File: src/rtl/ksa_pkg.sv
// rtl/ksa_pkg.sv - shared types and constants for the RC4 key-scheduling stage
package ksa_pkg;
    localparam int KSA_STEPS     = 256;
    localparam int KSA_ADDR_W    = 8;
    localparam int KSA_KEY_BYTES = 3;

    typedef enum logic [3:0] {
        S_IDLE,
        S_RD_I,
        S_WAIT_I,
        S_CALC_J,
        S_RD_J,
        S_WAIT_J,
        S_WR_I,
        S_WR_J,
        S_INC,
        S_DONE
    } ksa_state_t;
endpackage

File: src/rtl/ksa_key_sel.sv
// rtl/ksa_key_sel.sv - selects key byte k from the latched key, byte 0 being the MSB
module ksa_key_sel
    import ksa_pkg::*;
#(
    parameter int KEY_BYTES = KSA_KEY_BYTES,
    parameter int K_W       = 2
) (
    input  logic [8*KEY_BYTES-1:0] i_key,
    input  logic [K_W-1:0]         i_k,
    output logic [7:0]             o_byte
);
    always_comb begin
        o_byte = 8'd0;
        for (int b = 0; b < KEY_BYTES; b++) begin
            if (i_k == K_W'(b)) begin
                o_byte = i_key[8*(KEY_BYTES-b)-1 -: 8];
            end
        end
    end
endmodule

File: src/rtl/ksa_swap_fsm.sv
// rtl/ksa_swap_fsm.sv - RC4 key-scheduling swap loop over the S-array RAM
// Optional: KSA_SKIP_SELF_SWAP_EN skips the read/write half of iterations where j == i.
module ksa_swap_fsm
    import ksa_pkg::*;
#(
    parameter int KEY_BYTES = KSA_KEY_BYTES
) (
    input  logic                   clock,
    input  logic                   restart,
    input  logic                   start,
    input  logic [8*KEY_BYTES-1:0] secret_key,
    input  logic [7:0]             q,
    output logic [KSA_ADDR_W-1:0]  address,
    output logic [7:0]             data,
    output logic                   wren,
    output logic                   busy,
    output logic                   done
);
    localparam int                    K_W    = (KEY_BYTES > 1) ? $clog2(KEY_BYTES) : 1;
    localparam logic [K_W-1:0]        K_LAST = K_W'(KEY_BYTES - 1);
    localparam logic [KSA_ADDR_W-1:0] I_LAST = KSA_ADDR_W'(KSA_STEPS - 1);

    ksa_state_t             r_state;
    logic [KSA_ADDR_W-1:0]  r_i;
    logic [KSA_ADDR_W-1:0]  r_j;
    logic [K_W-1:0]         r_k;
    logic [7:0]             r_s_i;
    logic [8*KEY_BYTES-1:0] r_key;
    logic [KSA_ADDR_W-1:0]  r_address;
    logic [7:0]             r_data;
    logic                   r_wren;
    logic                   r_busy;
    logic                   r_done;

    logic [7:0]             w_key_byte;
    logic [KSA_ADDR_W-1:0]  w_j_next;

    ksa_key_sel #(
        .KEY_BYTES (KEY_BYTES),
        .K_W       (K_W)
    ) u_key_sel (
        .i_key  (r_key),
        .i_k    (r_k),
        .o_byte (w_key_byte)
    );

    assign w_j_next = r_j + r_s_i + w_key_byte;

    // Outputs are registered with the state: each branch sets what the next state drives.
    // r_data carries s_j from WAIT_J straight into the WR_I cycle.
    always_ff @(posedge clock) begin
        if (!restart) begin
            r_state   <= S_IDLE;
            r_i       <= '0;
            r_j       <= '0;
            r_k       <= '0;
            r_s_i     <= '0;
            r_key     <= '0;
            r_address <= '0;
            r_data    <= '0;
            r_wren    <= 1'b0;
            r_busy    <= 1'b0;
            r_done    <= 1'b0;
        end else begin
            r_address <= '0;
            r_data    <= '0;
            r_wren    <= 1'b0;
            r_done    <= 1'b0;
            r_busy    <= 1'b1;
            case (r_state)
                S_IDLE: begin
                    if (start) begin
                        r_key   <= secret_key;
                        r_i     <= '0;
                        r_j     <= '0;
                        r_k     <= '0;
                        r_state <= S_RD_I;
                    end else begin
                        r_busy  <= 1'b0;
                    end
                end
                S_RD_I: begin
                    r_address <= r_i;
                    r_state   <= S_WAIT_I;
                end
                S_WAIT_I: begin
                    r_s_i   <= q;
                    r_state <= S_CALC_J;
                end
                S_CALC_J: begin
                    r_j <= w_j_next;
`ifdef KSA_SKIP_SELF_SWAP_EN
                    if (w_j_next == r_i) begin
                        r_state <= S_INC;
                    end else begin
                        r_address <= w_j_next;
                        r_state   <= S_RD_J;
                    end
`else
                    r_address <= w_j_next;
                    r_state   <= S_RD_J;
`endif
                end
                S_RD_J: begin
                    r_address <= r_j;
                    r_state   <= S_WAIT_J;
                end
                S_WAIT_J: begin
                    r_address <= r_i;
                    r_data    <= q;
                    r_wren    <= 1'b1;
                    r_state   <= S_WR_I;
                end
                S_WR_I: begin
                    r_address <= r_j;
                    r_data    <= r_s_i;
                    r_wren    <= 1'b1;
                    r_state   <= S_WR_J;
                end
                S_WR_J: begin
                    r_state <= S_INC;
                end
                S_INC: begin
                    if (r_i == I_LAST) begin
                        r_done  <= 1'b1;
                        r_state <= S_DONE;
                    end else begin
                        r_i       <= r_i + KSA_ADDR_W'(1);
                        r_k       <= (r_k == K_LAST) ? '0 : r_k + K_W'(1);
                        r_address <= r_i + KSA_ADDR_W'(1);
                        r_state   <= S_RD_I;
                    end
                end
                S_DONE: begin
                    r_busy  <= 1'b0;
                    r_state <= S_IDLE;
                end
                default: begin
                    r_busy  <= 1'b0;
                    r_state <= S_IDLE;
                end
            endcase
        end
    end

    assign address = r_address;
    assign data    = r_data;
    assign wren    = r_wren;
    assign busy    = r_busy;
    assign done    = r_done;
endmodule

File: config.mk
export PLATFORM = ihp-sg13g2
export DESIGN_NAME = ksa_swap_fsm
export DESIGN_NICKNAME = d
export VERILOG_FILES = /design/src/rtl/ksa_pkg.sv /design/src/rtl/ksa_key_sel.sv /design/src/rtl/ksa_swap_fsm.sv
export SDC_FILE = /design/constraint.sdc
export NUM_CORES = 1
export LEC_CHECK = 0
export BUFFER_PORTS_ARGS = -buffer_cell sg13g2_buf_2
export CORE_UTILIZATION = 25
export DETAILED_ROUTE_END_ITERATION = 8
export GPL_TIMING_DRIVEN = 0
export SKIP_LAST_GASP = 1
export SLEW_MARGIN = 5
export SYNTH_ARGS = -nofsm -noshare
export SYNTH_HDL_FRONTEND = slang
export SYNTH_SLANG_ARGS = --single-unit
File: constraint.sdc
create_clock -name clock -period 1.7 [get_ports clock]
set_input_delay 0 -clock clock [delete_from_list [all_inputs] [get_ports clock]]
set_output_delay 0 -clock clock [all_outputs]
set_load 0.01 [all_outputs]
# ---- After elaboration in Yosys (flattened, before gate mapping)
# Cells that the tools add are included.
dict set report word_totals {
  output_inout_bits 19
  n_memories 0
  wordCells 61
  rom_bits 0
  inputBits 35
  latchBits 0
  ff_bits 73
  ramBits 0
}
dict set report classes {
  magnitude_cmp 0
  n_shift 0
  mul 0
  n_eq_ne 13
  n_bitwise 0
  mux 21
  n_reduce_logical 12
  n_div 0
  add_sub_neg 4
}
# operator n
set op_table {}
lappend op_table {{8-bit 2-to-1 mux} 6}
lappend op_table {{8-bit case mux with 2 select lines} 3}
lappend op_table {{4-bit case mux with 9 select lines} 1}
lappend op_table {{8-bit case mux with 4 select lines} 1}
lappend op_table {{8-bit adder} 2}
lappend op_table {{4-bit by 3-bit equality test with 1-bit output, second input constant} 4}
lappend op_table {{8-bit by 1-bit adder with 8-bit output, second input constant} 1}
lappend op_table {{4-bit by 2-bit equality test with 1-bit output, second input constant} 2}
lappend op_table {{8-bit equality test, second input constant} 1}
lappend op_table {{4-bit 2-to-1 mux} 2}
lappend op_table {{8-bit OR reduction} 1}
lappend op_table {{2-bit 2-to-1 mux} 3}
lappend op_table {{2-bit AND reduction} 3}
lappend op_table {{2-bit OR reduction} 3}
lappend op_table {{4-bit by 1-bit equality test with 1-bit output, second input constant} 1}
lappend op_table {{4-bit equality test, second input constant} 1}
lappend op_table {{4-bit zero test} 1}
lappend op_table {{2-bit inequality test, second input constant} 2}
lappend op_table {{2-bit case mux with 2 select lines} 1}
lappend op_table {{2-bit nonzero test} 2}
lappend op_table {{1-bit 2-to-1 mux} 3}
lappend op_table {{3-bit AND reduction} 1}
lappend op_table {{2-bit by 1-bit adder with 2-bit output, second input constant} 1}
lappend op_table {{2-bit by 1-bit equality test with 1-bit output, second input constant} 1}
lappend op_table {{3 further kinds} 3}

# ---- Depth between registers and ports, before layout
# Gate-level depths: netlist (run 1).
dict set report depth {
  ltp_word 6
  depth_mapped 14
  ltp_nobuf 10
}

# ---- Modules after synthesis
# A second synthesis (run 1) with hierarchy kept.
dict set report unflattened {
  cells_unflattened 487
  hier_area_um2 7948.4
}
# module seq_area_each_um2 n_inst area_each_um2 cells_each
set by_module_without_submodules {}
lappend by_module_without_submodules {ksa_swap_fsm 3576.2 1 7476.7 460}
lappend by_module_without_submodules {ksa_key_sel 0.0 1 471.7 27}

# ---- Worst setup path after synthesis (run 1)
# No wires, ideal clock.
dict set report synth_timing {
  path_kind {register to register}
  from {reg r_k[0]}
  to {reg r_address[7], in the netlist address[7]}
  t_required_ns 1.570
  stages_incl_launch_ff 12
  n_path_buf 1
  arrival_time_ns 1.585
  period_less_slack_ns 1.715
  setup_time_ns 0.130
  setup_slack_ns -0.015
  cell_sequence {dfrbpq_1 -> buf_16 -> mux2_1 -> a22oi_1 -> xnor2_1 -> nand3_1 -> and4_1 -> o21ai_1 -> nand4_1 -> nand4_1 -> mux2_1 -> o21ai_1}
}
dict set report synth_between {
  elab_chain_len 6
  word_cells_on_any_way 8
  cone_classes {add/sub (1); eq/ne (2); mux (4); reduce/logical (1)}
}
# element line
set synth_rtl {}
lappend synth_rtl {{start: declaration} ksa_swap_fsm.sv:26} ;# logic [K_W-1:0] r_k;
lappend synth_rtl {{start signal: assignment} ksa_swap_fsm.sv:129} ;# r_k <= (r_k == K_LAST) ? '0 : r_k + K_W'(1);
lappend synth_rtl {{2-bit zero test} ksa_key_sel.sv:15} ;# if (i_k == K_W'(b)) begin
lappend synth_rtl {{8-bit 2-to-1 mux (2 in a row)} ksa_key_sel.sv:15}
lappend synth_rtl {{8-bit 2-to-1 mux (*)} ksa_key_sel.sv:15}
lappend synth_rtl {{8-bit adder (*)} ksa_swap_fsm.sv:47} ;# assign w_j_next = r_j + r_s_i + w_key_byte;
lappend synth_rtl {{8-bit case mux with 4 select lines (*)} ksa_swap_fsm.sv:70} ;# case (r_state)
lappend synth_rtl {{end signal: assignment} ksa_swap_fsm.sv:83} ;# r_address <= r_i;
lappend synth_rtl {{end signal: assignment} ksa_swap_fsm.sv:100} ;# r_address <= w_j_next;
lappend synth_rtl {{end signal: assignment} ksa_swap_fsm.sv:105} ;# r_address <= r_j;
lappend synth_rtl {{end: declaration} ksa_swap_fsm.sv:29} ;# logic [KSA_ADDR_W-1:0] r_address;
# Every way passes the cells marked *; elsewhere a longest branch is shown, timed or not.
# A chain may end at the register's enable or synchronous reset.

# ---- Worst setup path in the final report (run 1)
dict set report layout_timing {
  from {reg r_k[1]}
  to {reg r_address[6], in the netlist address[6]}
}
# Same word-level chain as after synthesis.

==> impl_metrics.prom, run 1 <==
# TYPE chip_impl_metric gauge
chip_impl_metric{name="num_tap_cells",unit=""} 0
chip_impl_info{name="critical_path.startpoint_type",value="flip-flop"} 1
chip_impl_metric{name="clock_power_share",unit=""} 0.405
chip_impl_metric{name="antenna_found_initial",unit=""} 0
chip_impl_metric{name="routed_wirelength",unit="um"} 16840
chip_impl_metric{name="cts.path.max_buffers",unit=""} 2
chip_impl_metric{name="drv_fanout",unit=""} 1
chip_impl_metric{name="route.metal3.wl",unit="um"} 7208
chip_impl_info{name="cts_tree",value="done"} 1
chip_impl_info{name="failed_checks",value="max-fanout violations, negative setup slack"} 1
chip_impl_info{name="synth.top_cells.by_count",value="sg13g2_dfrbpq_1 (73), sg13g2_and2_1 (49), sg13g2_mux2_1 (43), sg13g2_a21oi_1 (32), sg13g2_o21ai_1 (32)"} 1
chip_impl_metric{name="firstDrtPassIters",unit=""} 4
chip_impl_metric{name="cp_max_fo",unit=""} 5
chip_impl_info{name="cts-root-buf",value="sg13g2_buf_8"} 1
chip_impl_metric{name="clkSlewWorstSetupHoldPaths",unit="ns"} 0.03
chip_impl_metric{name="layout_cell_share_with_drive_strength_beyond_1",unit=""} 0.1641
chip_impl_metric{name="post_synth_num_cell_types",unit=""} 31
chip_impl_metric{name="nNetsFinal",unit=""} 737
chip_impl_metric{name="floorplan.die_area",unit="um2"} 44470
chip_impl_metric{name="grt_remaining_overflow",unit=""} 0
chip_impl_metric{name="place.detailed.hpwl",unit="um"} 12400
chip_impl_metric{name="vias_per_cell",unit=""} 5.431
chip_impl_metric{name="synth_simple_gate_area_share",unit=""} 0.2027
chip_impl_metric{name="globalplace.congestion",unit=""} 0.4855
chip_impl_metric{name="p_seq_frac",unit=""} 0.492
chip_impl_metric{name="htreeDepth",unit=""} 4
chip_impl_metric{name="timing.critical_path.arrival",unit="ns"} 2.14
chip_impl_metric{name="power_density",unit="nW/um2"} 467.4
chip_impl_metric{name="drv_cap",unit=""} 0
chip_impl_metric{name="clk_latency",unit="ns"} 0.31
chip_impl_metric{name="dp_cells",unit=""} 620
chip_impl_metric{name="post-place-ws",unit="ns"} -0.5133
chip_impl_metric{name="tightest_slew",unit="ns"} 0.4265
chip_impl_metric{name="grt.total_usage",unit=""} 0.05314
chip_impl_metric{name="final_max_slew_viol_count",unit=""} 0
chip_impl_metric{name="hold_ws",unit="ns"} 0.06512
chip_impl_info{name="dominant_combinational_cell_family_by_area_after_synthesis",value="simple AND/OR/NAND/NOR gates"} 1
chip_impl_metric{name="place.port_buffers",unit=""} 53
chip_impl_metric{name="synth_cells",unit=""} 473
chip_impl_info{name="rsz0062_at_grt",value="true"} 1
chip_impl_metric{name="length_of_routed_wiring_on_metal2",unit="um"} 9254
chip_impl_metric{name="metal4_wirelength",unit="um"} 378
chip_impl_metric{name="finalNonFillerCells",unit=""} 707
chip_impl_metric{name="synthXorXnorAreaFrac",unit=""} 0.04505
chip_impl_info{name="critPathKind",value="flip-flop to flip-flop"} 1
chip_impl_metric{name="insertedDiodeCount",unit=""} 0
chip_impl_metric{name="synth.avg_cell_area",unit="um2"} 16.35
chip_impl_metric{name="drc",unit=""} 0
chip_impl_metric{name="die_w",unit="um"} 210.9
chip_impl_metric{name="critPathRequiredTime",unit="ns"} 1.88
chip_impl_info{name="cell_accounting_for_the_most_synthesized_area",value="sg13g2_dfrbpq_1"} 1
chip_impl_metric{name="std_cell_rows",unit=""} 46
chip_impl_metric{name="timing.max_slew.rel_slack",unit=""} 0.8299
chip_impl_info{name="most_common_cell_in_the_synthesized_netlist",value="sg13g2_dfrbpq_1"} 1
chip_impl_info{name="cpMaxStageDelayCell",value="sg13g2_dfrbpq_1"} 1
chip_impl_metric{name="utilization",unit=""} 0.3493
chip_impl_metric{name="synth-seq-cells",unit=""} 73
chip_impl_metric{name="via_count_of_the_first_global_routing_pass",unit=""} 4022
chip_impl_metric{name="max_clock_freq",unit="MHz"} 511.8
chip_impl_metric{name="grt_first_pass_wirelength",unit="um"} 26440
chip_impl_info{name="synthFlopType",value="sg13g2_dfrbpq_1"} 1
chip_impl_metric{name="finalWorstPathRequiredPeriod",unit="ns"} 1.954
chip_impl_metric{name="finalCritPeriodShare",unit=""} 1.149
chip_impl_metric{name="wl_per_cell",unit="um"} 23.82
chip_impl_info{name="netlist_top_cells_area",value="sg13g2_dfrbpq_1 (46%), sg13g2_mux2_1 (10%), sg13g2_and2_1 (5.7%)"} 1
chip_impl_metric{name="clock_sink_count",unit=""} 73
chip_impl_metric{name="drtAntennaViolNets",unit=""} 0
chip_impl_metric{name="yosys.area.top_type_share",unit=""} 0.4625
chip_impl_metric{name="hold_violations_final",unit=""} 0
chip_impl_metric{name="switching_power",unit="uW"} 859.5
chip_impl_metric{name="cpPeakStageDelay",unit="ns"} 0.18
chip_impl_metric{name="synth-seq-area-share",unit=""} 0.4625
chip_impl_info{name="critical_path.endpoint_type",value="flip-flop"} 1
chip_impl_metric{name="sw_frac_of_total",unit=""} 0.1728
chip_impl_metric{name="dr_total_vias",unit=""} 3840
chip_impl_metric{name="area_of_the_mapped_netlist",unit="um2"} 7733
chip_impl_metric{name="grt_start_max_net_pins",unit=""} 17
chip_impl_metric{name="internal_power",unit="uW"} 4113
chip_impl_metric{name="cellLeakagePower",unit="uW"} 1.301
chip_impl_metric{name="yosys_warnings",unit=""} 1
chip_impl_metric{name="start_util",unit=""} 0.2538
chip_impl_metric{name="synth_mux_area_frac",unit=""} 0.1009
chip_impl_metric{name="finClkSkew",unit="ns"} 0.01952
chip_impl_metric{name="cts_buffers",unit=""} 17
chip_impl_metric{name="floorplan.io_pins",unit=""} 54
chip_impl_metric{name="finalSetupViolCount",unit=""} 8
chip_impl_metric{name="comb_power_share",unit=""} 0.102
chip_impl_metric{name="synth-compound-area-share",unit=""} 0.1313
chip_impl_metric{name="fp.dieH",unit="um"} 210.9
chip_impl_info{name="critical_path.cell_chain",value="buf_8 > buf_16 > buf_16 > buf_2 > nor2b_1 > a22oi_1 > nand2_2 > nand3_1 > and4_1 > a22oi_1 > buf_2 > nand3_1 > and3_1 > o21ai_1 > a21oi_1"} 1
chip_impl_metric{name="drt_iter0_drc",unit=""} 186
chip_impl_metric{name="vdd_drop_max",unit="uV"} 7450
chip_impl_metric{name="syn_to_final_growth",unit="%"} 37.61
chip_impl_metric{name="coreArea",unit="um2"} 30460
chip_impl_info{name="hold_class",value="input port to flip-flop"} 1
chip_impl_info{name="outcome",value="finished with violations"} 1
chip_impl_metric{name="fin_ws",unit="ns"} -0.2537
[metrics by stage]
step / TNS (ns) / total power, uW / cell area, um2
CTS: -1.526 / 5004 / 10490
detailed placement: -6.205 / 2895 / 8896
floorplan: 0 / 2777 / 8256
global route: -2.171 / 5158 / 10640
finish: -1.691 / 4974 / 10640
global placement: -1.998 / 2879 / 8736
[registers in the layout, summed over array words and instances (netlist names)]
register  flops
address       8
busy          1
data          8
done          1
r_i           8
r_j           8
r_k           2
r_key        24
r_s_i         8
r_state       4
wren          1
[worst paths after layout]
path | start | slack (ns) | cells after the start | endpoint
hold reg to reg | r_i[4] | 0.33 | 2 | r_i[4]
setup reg to reg | r_k[1] | -0.25 | 15 | address[6]
hold / removal | start | 0.07 | 4 | r_state[3]
setup / recovery | r_k[1] | -0.25 | 15 | address[6]
[area by class of cell]
class | count | area, um2
Buffer | 29 | 288.5
Clock buffer | 17 | 749.3
Clock inverter | 7 | 38.10
Fill cell | 1989 | 19820
Inverter | 16 | 88.91
Multi-Input combinational cell | 346 | 3779
Sequential cell | 73 | 3580
Tie cell | 73 | 529.8
Timing Repair Buffer | 146 | 1588
[worst max-delay path, delay by kind of cell (launching register included)]
kind / cells / cell delay (ns)
simple gates: 6 / 0.63
buf+inv: 5 / 0.43
compound gates: 4 / 0.58
flops: 1 / 0.18
[routing by layer]
| metal | track usage | part of all wire | vias to the layer above |
|---|---|---|---|
| Metal1 | - | - | 2074 |
| Metal2 | 0.1341 | 0.55 | 1700 |
| Metal3 | 0.08318 | 0.43 | 66 |
| Metal4 | 0.0007965 | 0.022 | 0 |
| Metal5 | 0 | 0 | - |
[kinds of logic after synthesis]
kind of cell,after synthesis
buffers and inverters,53
multiplexers,43
other,1
flip-flops,73
AO/OA/AOI/OAI,100
XOR/XNOR,24
AND/OR/NAND/NOR,179
[repair_timing]
item / 4_1_cts / 5_1_grt
endpoints found under the setup margin: 37 / 43
endpoints found under the hold margin: 42 / 0
setup buffers: 25 / 14
resized for setup: 30 / 24
pin swaps: 22 / 20
hold buffers: 33 / 0
[cells in the final DEF (no fill, tap or decap), types with 22 or more instances in the layout]
| cell | count |
|---|---|
| sg13g2_o21ai_1 | 32 |
| sg13g2_and2_1 | 48 |
| sg13g2_dlygate4sd3_1 | 33 |
| sg13g2_buf_2 | 66 |
| sg13g2_inv_1 | 22 |
| sg13g2_mux2_1 | 41 |
| sg13g2_nand2_1 | 23 |
| sg13g2_a21oi_1 | 28 |
| sg13g2_buf_1 | 65 |
| sg13g2_nor2_1 | 30 |
| sg13g2_tiehi | 73 |
| sg13g2_dfrbpq_1 | 71 |
[power groups by stage]
stage | registers, uW | logic [uW] | clock network (uW)
finish | 2450 | 509 | 2020
global route | 2450 | 561 | 2140
CTS | 2450 | 494 | 2060
detailed placement | 2470 | 428 | 0
global placement | 2470 | 414 | 0
floorplan | 2460 | 319 | 0
No activity file was read; power rests on OpenSTA's default activity.
==> inputs of run 2 (changes only) <==
- SETUP_SLACK_MARGIN: not set -> 0.2
- SLEW_MARGIN: 5 -> 20
==> run 2 against run 1 <==
The run still ends with max-fanout violations, negative setup slack unresolved. First-iteration DRC count is 30% higher. Routed wire length is 1.4% higher. Cell area is 3.7% higher. Highest routed layer is now Metal5. Maximum frequency is 4.4% lower. Hold slack worse by 0.032 ns. Via count is 3.0% higher. Largest cell class unchanged.
==> impl_metrics.prom, run 2 (synthesis gave the netlist of run 1 again) <==
# TYPE chip_impl_metric gauge
chip_impl_metric{name="cts.path.max_buffers",unit=""} 2
chip_impl_metric{name="routed_wirelength",unit="um"} 17080
chip_impl_metric{name="coreArea",unit="um2"} 30460
chip_impl_metric{name="cpPeakStageDelay",unit="ns"} 0.19
chip_impl_metric{name="critPathRequiredTime",unit="ns"} 1.88
chip_impl_metric{name="r2r_depth",unit=""} 17
chip_impl_metric{name="switching_power",unit="uW"} 890.7
chip_impl_metric{name="cellLeakagePower",unit="uW"} 1.291
chip_impl_metric{name="wl_per_cell",unit="um"} 22.96
chip_impl_metric{name="fin_ws",unit="ns"} -0.3441
chip_impl_metric{name="num_tap_cells",unit=""} 0
chip_impl_metric{name="grt_remaining_overflow",unit=""} 0
chip_impl_info{name="most_common_cell_after_layout_fill_and_taps_aside",value="sg13g2_buf_1"} 1
chip_impl_info{name="critical_path.most_common_cell",value="sg13g2_buf_8"} 1
chip_impl_info{name="cpMaxStageDelayCell",value="sg13g2_dfrbpq_1"} 1
chip_impl_metric{name="utilization",unit=""} 0.3623
chip_impl_info{name="critPathTopFamily",value="buffers and inverters"} 1
chip_impl_metric{name="die_w",unit="um"} 210.9
chip_impl_metric{name="grt_first_pass_wirelength",unit="um"} 26590
chip_impl_metric{name="largest_register_ff_count",unit=""} 24
chip_impl_metric{name="dr_total_vias",unit=""} 3957
chip_impl_metric{name="ff_latch_area",unit="um2"} 3583
chip_impl_metric{name="timing.max_slew.rel_slack",unit=""} 0.8976
chip_impl_metric{name="grt_start_max_net_pins",unit=""} 17
chip_impl_metric{name="sw_frac_of_total",unit=""} 0.1755
chip_impl_metric{name="layout_cell_share_with_drive_strength_beyond_1",unit=""} 0.1761
chip_impl_metric{name="clock_sink_count",unit=""} 73
chip_impl_metric{name="floorplan.die_area",unit="um2"} 44470
chip_impl_metric{name="max_clock_freq",unit="MHz"} 489.2
chip_impl_metric{name="comb_power_share",unit=""} 0.106
chip_impl_info{name="critical_path.cell_chain",value="buf_8 > buf_1 > buf_8 > buf_8 > nor2b_1 > o21ai_1 > nand4_1 > buf_2 > buf_8 > or2_1 > a221oi_1 > a22oi_1 > nand4_1 > nand4_1 > mux2_1 > buf_1 > nand2_1"} 1
chip_impl_metric{name="reg2reg_slack",unit="ns"} -0.34
chip_impl_metric{name="vias_per_cell",unit=""} 5.319
chip_impl_metric{name="finalCritPeriodShare",unit=""} 1.202
chip_impl_metric{name="finalWorstPathRequiredPeriod",unit="ns"} 2.044
chip_impl_info{name="outcome",value="finished with violations"} 1
chip_impl_metric{name="clock_power_share",unit=""} 0.412
chip_impl_info{name="cts-root-buf",value="sg13g2_buf_8"} 1
chip_impl_metric{name="place.detailed.hpwl",unit="um"} 12400
chip_impl_metric{name="via_count_of_the_first_global_routing_pass",unit=""} 4035
chip_impl_metric{name="clkSlewWorstSetupHoldPaths",unit="ns"} 0.03
chip_impl_metric{name="grt.total_usage",unit=""} 0.05290
chip_impl_metric{name="drv_fanout",unit=""} 1
chip_impl_metric{name="drc",unit=""} 0
chip_impl_metric{name="tightest_slew",unit="ns"} 0.2566
chip_impl_metric{name="floorplan.io_pins",unit=""} 54
chip_impl_metric{name="nNetsFinal",unit=""} 766
chip_impl_metric{name="post_dp_cell_area",unit="um2"} 8901
chip_impl_metric{name="worstSetupPathDepth",unit=""} 17
chip_impl_metric{name="finalSetupViolCount",unit=""} 12
chip_impl_metric{name="hold_violations_final",unit=""} 0
chip_impl_info{name="failed_checks",value="max-fanout violations, negative setup slack"} 1
chip_impl_info{name="critical_path.startpoint_type",value="flip-flop"} 1
chip_impl_metric{name="clk_latency",unit="ns"} 0.30
chip_impl_metric{name="fp.dieH",unit="um"} 210.9
chip_impl_info{name="critical_path.endpoint_type",value="flip-flop"} 1
chip_impl_metric{name="internal_power",unit="uW"} 4184
chip_impl_info{name="rsz0062_at_grt",value="true"} 1
chip_impl_metric{name="syn_to_final_growth",unit="%"} 42.73
chip_impl_metric{name="worst-path-buf-inv",unit=""} 7
chip_impl_metric{name="insertedDiodeCount",unit=""} 0
chip_impl_metric{name="antenna_found_initial",unit=""} 0
chip_impl_metric{name="cts_buffers",unit=""} 17
chip_impl_metric{name="drt_iter0_drc",unit=""} 241
chip_impl_metric{name="finClkSkew",unit="ns"} 0.003723
chip_impl_metric{name="start_util",unit=""} 0.2538
chip_impl_info{name="largest_register",value="r_key"} 1
chip_impl_metric{name="std_cell_rows",unit=""} 46
chip_impl_info{name="critPathKind",value="flip-flop to flip-flop"} 1
chip_impl_metric{name="drtAntennaViolNets",unit=""} 0
chip_impl_metric{name="layout.cell_area.non_filler",unit="um2"} 11040
chip_impl_metric{name="htreeDepth",unit=""} 4
chip_impl_metric{name="cp_max_fo",unit=""} 8
chip_impl_metric{name="p_seq_frac",unit=""} 0.482
chip_impl_info{name="cts_tree",value="done"} 1
chip_impl_metric{name="drv_cap",unit=""} 0
chip_impl_metric{name="timing.critical_path.arrival",unit="ns"} 2.23
chip_impl_metric{name="globalplace.congestion",unit=""} 0.4815
chip_impl_info{name="hold_class",value="input port to flip-flop"} 1
chip_impl_metric{name="multi_input_area",unit="um2"} 3821
chip_impl_metric{name="fillCellCount",unit=""} 1936
chip_impl_metric{name="final_max_slew_viol_count",unit=""} 0
chip_impl_metric{name="firstDrtPassIters",unit=""} 4
chip_impl_info{name="final_cell_mix",value="sg13g2_buf_1 (93), sg13g2_tiehi (73), sg13g2_dfrbpq_1 (69), sg13g2_buf_2 (68), sg13g2_and2_1 (48)"} 1
chip_impl_metric{name="vdd_drop_max",unit="uV"} 11120
chip_impl_metric{name="power_density",unit="nW/um2"} 459.9
chip_impl_metric{name="hold_depth",unit=""} 3
chip_impl_metric{name="post-place-ws",unit="ns"} -0.5064
chip_impl_metric{name="place.port_buffers",unit=""} 53
## run 2: cell types whose count changed in the layout (fill, tap and decap cells not counted), moves of 3 or more
cell	previous run	this run
sg13g2_nor2_1	30	25
sg13g2_buf_4	4	7
sg13g2_buf_8	6	9
sg13g2_nor2_2	1	6
sg13g2_buf_1	65	93
## run 2: tightest hold or removal path, stage by stage
cell and delay [ns]:
sg13g2_buf_2 0.09, sg13g2_buf_1 0.10, sg13g2_and3_1 0.10
## run 2: metal layers
metal	wire (um)	vias to the layer above	global-route usage
Metal3	7293	92	0.08318
Metal1	-	2147	-
Metal5	17	-	0
Metal2	9155	1716	0.1338
Metal4	612	2	0
## run 2: final cells by class
| type | count | area share |
|---|---|---|
| timing repair buffer | 167 | 0.1595 |
| buffer | 37 | 0.03715 |
| clock buffer | 25 | 0.07315 |
| tie | 73 | 0.04800 |
| inverter | 16 | 0.007891 |
| clock inverter | 7 | 0.003452 |
| multi-input combinational | 346 | 0.3462 |
| sequential | 73 | 0.3247 |
## run 2: through the flow
| step | setup TNS, ns | std cells | hold WS (ns) | power, uW |
|---|---|---|---|---|
| after global placement | -1.734 | 598 | 0.1904 | 2879 |
| final | -2.960 | 744 | 0.03325 | 5076 |
| after floorplan | 0 | 545 | 0.1021 | 2777 |
| after detailed placement | -5.886 | 620 | 0.1901 | 2895 |
| after CTS | -2.285 | 723 | 0.03226 | 5096 |
| after global routing | -4.735 | 744 | 0.04010 | 5263 |
## run 2: path summary, 6_finish.rpt
path	from	to
max	r_k[1]	r_j[7]
min	restart	done
max reg2reg	r_k[1]	r_j[7]
min reg2reg	r_i[1]	r_i[1]
## run 2: power by group through the flow
stage	clock network (uW)	logic [uW]	registers, uW
floorplan	0	319	2460
global placement	0	413	2470
detailed placement	0	427	2470
CTS	2130	515	2450
global route	2220	593	2450
finish	2090	539	2450
## run 2: what timing repair did
action	4_1_cts	5_1_grt
setup buffers	38	20
pin swaps	23	26
hold buffers	33	1
endpoints found under the setup margin	52	43
gates resized for setup	46	19
endpoints found under the hold margin	42	3
==> inputs of run 3 (changes only) <==
- CORE_UTILIZATION: 25 -> 53
- PLACE_DENSITY: not set -> 0.78
==> run 3 against run 2 <==
The flow still finishes with violations (max-fanout violations, negative setup slack). Hold slack improved by 0.19 ns. First-iteration DRC count increased by 17%. Count of clock-buffer cells in the layout unchanged. Power decreased by 16%. Sequential power about the same. Die area decreased by 45%. Critical path depth decreased by 2.
==> impl_metrics.prom, run 3 (synthesis gave the netlist of run 1 again) <==
# TYPE chip_impl_metric gauge
chip_impl_info{name="critical_path.endpoint_type",value="flip-flop"} 1
chip_impl_metric{name="clk_latency",unit="ns"} 0.34
chip_impl_metric{name="grt_remaining_overflow",unit=""} 0
chip_impl_metric{name="critPathRequiredTime",unit="ns"} 1.90
chip_impl_info{name="most_common_cell_after_layout_fill_and_taps_aside",value="sg13g2_buf_1"} 1
chip_impl_info{name="outcome",value="finished with violations"} 1
chip_impl_metric{name="finalSetupViolCount",unit=""} 13
chip_impl_metric{name="tightest_slew",unit="ns"} 0.2731
chip_impl_metric{name="cts_buffers",unit=""} 17
chip_impl_metric{name="antenna_found_initial",unit=""} 0
chip_impl_metric{name="start_util",unit=""} 0.5477
chip_impl_info{name="largest_register",value="r_key"} 1
chip_impl_metric{name="totalNegativeSetupSlack",unit="ns"} -1.982
chip_impl_metric{name="finalWorstPathRequiredPeriod",unit="ns"} 1.928
chip_impl_metric{name="place.port_buffers",unit=""} 53
chip_impl_metric{name="drv_fanout",unit=""} 1
chip_impl_metric{name="insertedDiodeCount",unit=""} 0
chip_impl_metric{name="globalplace.congestion",unit=""} 0.4908
chip_impl_metric{name="drv_cap",unit=""} 0
chip_impl_metric{name="utilization",unit=""} 0.7377
chip_impl_metric{name="layout.cell_area.non_filler",unit="um2"} 10410
chip_impl_metric{name="max_clock_freq",unit="MHz"} 518.6
chip_impl_metric{name="vdd_drop_max",unit="uV"} 5869
chip_impl_metric{name="nNetsFinal",unit=""} 743
chip_impl_metric{name="clock_sink_count",unit=""} 73
chip_impl_metric{name="fin_ws",unit="ns"} -0.2284
chip_impl_metric{name="coreArea",unit="um2"} 14120
chip_impl_metric{name="floorplan.io_pins",unit=""} 54
chip_impl_metric{name="cts.path.max_buffers",unit=""} 2
chip_impl_metric{name="finalCritPeriodShare",unit=""} 1.134
chip_impl_metric{name="std_cell_rows",unit=""} 31
chip_impl_metric{name="drtAntennaViolNets",unit=""} 0
chip_impl_metric{name="grt_first_pass_wirelength",unit="um"} 26110
chip_impl_metric{name="via_count_of_the_first_global_routing_pass",unit=""} 4017
chip_impl_metric{name="grt.total_usage",unit=""} 0.09486
chip_impl_metric{name="hold_violations_final",unit=""} 0
chip_impl_metric{name="layout_cell_share_with_drive_strength_beyond_1",unit=""} 0.1553
chip_impl_metric{name="die_w",unit="um"} 155.8
chip_impl_metric{name="htreeDepth",unit=""} 4
chip_impl_metric{name="fp.dieH",unit="um"} 155.8
chip_impl_metric{name="drt_iter0_drc",unit=""} 281
chip_impl_metric{name="finClkSkew",unit="ns"} 0.006198
chip_impl_info{name="rsz0062_at_grt",value="true"} 1
chip_impl_info{name="critical_path.startpoint_type",value="flip-flop"} 1
chip_impl_metric{name="cellLeakagePower",unit="uW"} 0.3092
chip_impl_metric{name="vias_per_cell",unit=""} 5.632
chip_impl_metric{name="timing.max_slew.rel_slack",unit=""} 0.8911
chip_impl_info{name="cts-root-buf",value="sg13g2_buf_4"} 1
chip_impl_metric{name="routed_wirelength",unit="um"} 16260
chip_impl_metric{name="floorplan.die_area",unit="um2"} 24270
chip_impl_metric{name="num_tap_cells",unit=""} 0
chip_impl_info{name="final_cell_mix",value="sg13g2_buf_1 (78), sg13g2_tiehi (73), sg13g2_dfrbpq_1 (71), sg13g2_buf_2 (67), sg13g2_and2_1 (48)"} 1
chip_impl_info{name="cts_tree",value="done"} 1
chip_impl_info{name="hold_class",value="input port to flip-flop"} 1
chip_impl_info{name="critPathKind",value="flip-flop to flip-flop"} 1
chip_impl_metric{name="cp_max_fo",unit=""} 5
chip_impl_metric{name="wl_per_cell",unit="um"} 22.55
chip_impl_metric{name="final_max_slew_viol_count",unit=""} 0
chip_impl_metric{name="timing.critical_path.arrival",unit="ns"} 2.13
chip_impl_metric{name="post_dp_cell_area",unit="um2"} 8901
chip_impl_metric{name="clkSlewWorstSetupHoldPaths",unit="ns"} 0.03
chip_impl_metric{name="power_density",unit="nW/um2"} 407.2
chip_impl_metric{name="fillCellCount",unit=""} 610
chip_impl_info{name="failed_checks",value="max-fanout violations, negative setup slack"} 1
chip_impl_metric{name="firstDrtPassIters",unit=""} 5
chip_impl_metric{name="syn_to_final_growth",unit="%"} 34.68
chip_impl_metric{name="drc",unit=""} 0
chip_impl_metric{name="place.detailed.hpwl",unit="um"} 11540
chip_impl_metric{name="grt_start_max_net_pins",unit=""} 17
chip_impl_metric{name="dr_total_vias",unit=""} 4061
chip_impl_metric{name="largest_register_ff_count",unit=""} 24
run 3: cell count changes in the layout (fill, tap and decap cells not counted), moves of 4 or more:
cell and change:
sg13g2_a21oi_2 -4, sg13g2_buf_4 -4, sg13g2_buf_16 -15, sg13g2_a21oi_1 +4, sg13g2_buf_1 -15, sg13g2_buf_8 +12
run 3: final timing paths:
kind | end | slack, ns | depth (start not counted) | from
setup / recovery | address[4] | -0.23 | 15 | r_k[1]
hold / removal | data[0] | 0.22 | 4 | q[0]
setup reg to reg | address[4] | -0.23 | 15 | r_k[1]
hold reg to reg | r_j[7] | 0.34 | 2 | r_j[7]
run 3: layer usage:
layer,part of all wire,track usage,vias to the layer above,routed length [um]
Metal1,-,-,2099,-
Metal2,0.56,0.2664,1805,9151
Metal3,0.38,0.1276,155,6229
Metal4,0.054,0.001692,2,875
Metal5,0.00018,0,-,3
run 3: where the power goes:
| part | switching, uW | total, uW | internal (uW) |
|---|---|---|---|
| clock network | 499 | 1270 | 775 |
| registers | 28.5 | 2440 | 2410 |
| logic | 245 | 524 | 278 |
| total | 773 | 4240 | 3470 |
run 3: stage by stage:
stage | cells | hold WS, ns | worst slack [ns] | total power (uW)
2_1_floorplan | 545 | 0.1021 | 0.04046 | 2777
3_3_place_gp | 598 | 0.1901 | -0.1847 | 2866
3_5_place_dp | 620 | 0.1894 | -0.4260 | 2893
4_1_cts | 719 | 0.2082 | -0.1932 | 4252
5_1_grt | 721 | 0.2166 | -0.3674 | 4401
6_report | 721 | 0.2234 | -0.2284 | 4241
run 3: critical path: stages (launching register included):
cell	delay (ns)
sg13g2_dfrbpq_2	0.19
sg13g2_buf_8	0.08
sg13g2_nor2b_2	0.08
sg13g2_buf_8	0.08
sg13g2_buf_16	0.07
sg13g2_a22oi_1	0.09
sg13g2_xnor2_1	0.18
sg13g2_nand3_1	0.17
sg13g2_buf_1	0.10
sg13g2_nand3_1	0.05
sg13g2_buf_2	0.11
sg13g2_nor2_2	0.05
sg13g2_a221oi_1	0.16
sg13g2_o21ai_1	0.12
sg13g2_mux2_1	0.17
sg13g2_nand3_1	0.10
run 3: cell type report:
type                    count  area (um2)  area share
flip-flops and latches     73        3580      0.3437
repair buffers            144        1582      0.1519
inverters                  16       87.09    0.008362
tie cells                  73       529.8     0.05087
clock buffers              25       450.0     0.04321
clock inverters             7       38.10    0.003659
plain buffers              37       372.0     0.03571
multi-input cells         346        3776      0.3625
run 3: timing repair:
item                                   in CTS  in global routing
setup endpoints to repair                  36                 52
setup buffers                              33                  2
hold buffers                               34                  0
endpoints found under the hold margin      48                  0
gates resized for setup                    31                 11
pin swaps                                  20                  3
gates cloned                                0                  0
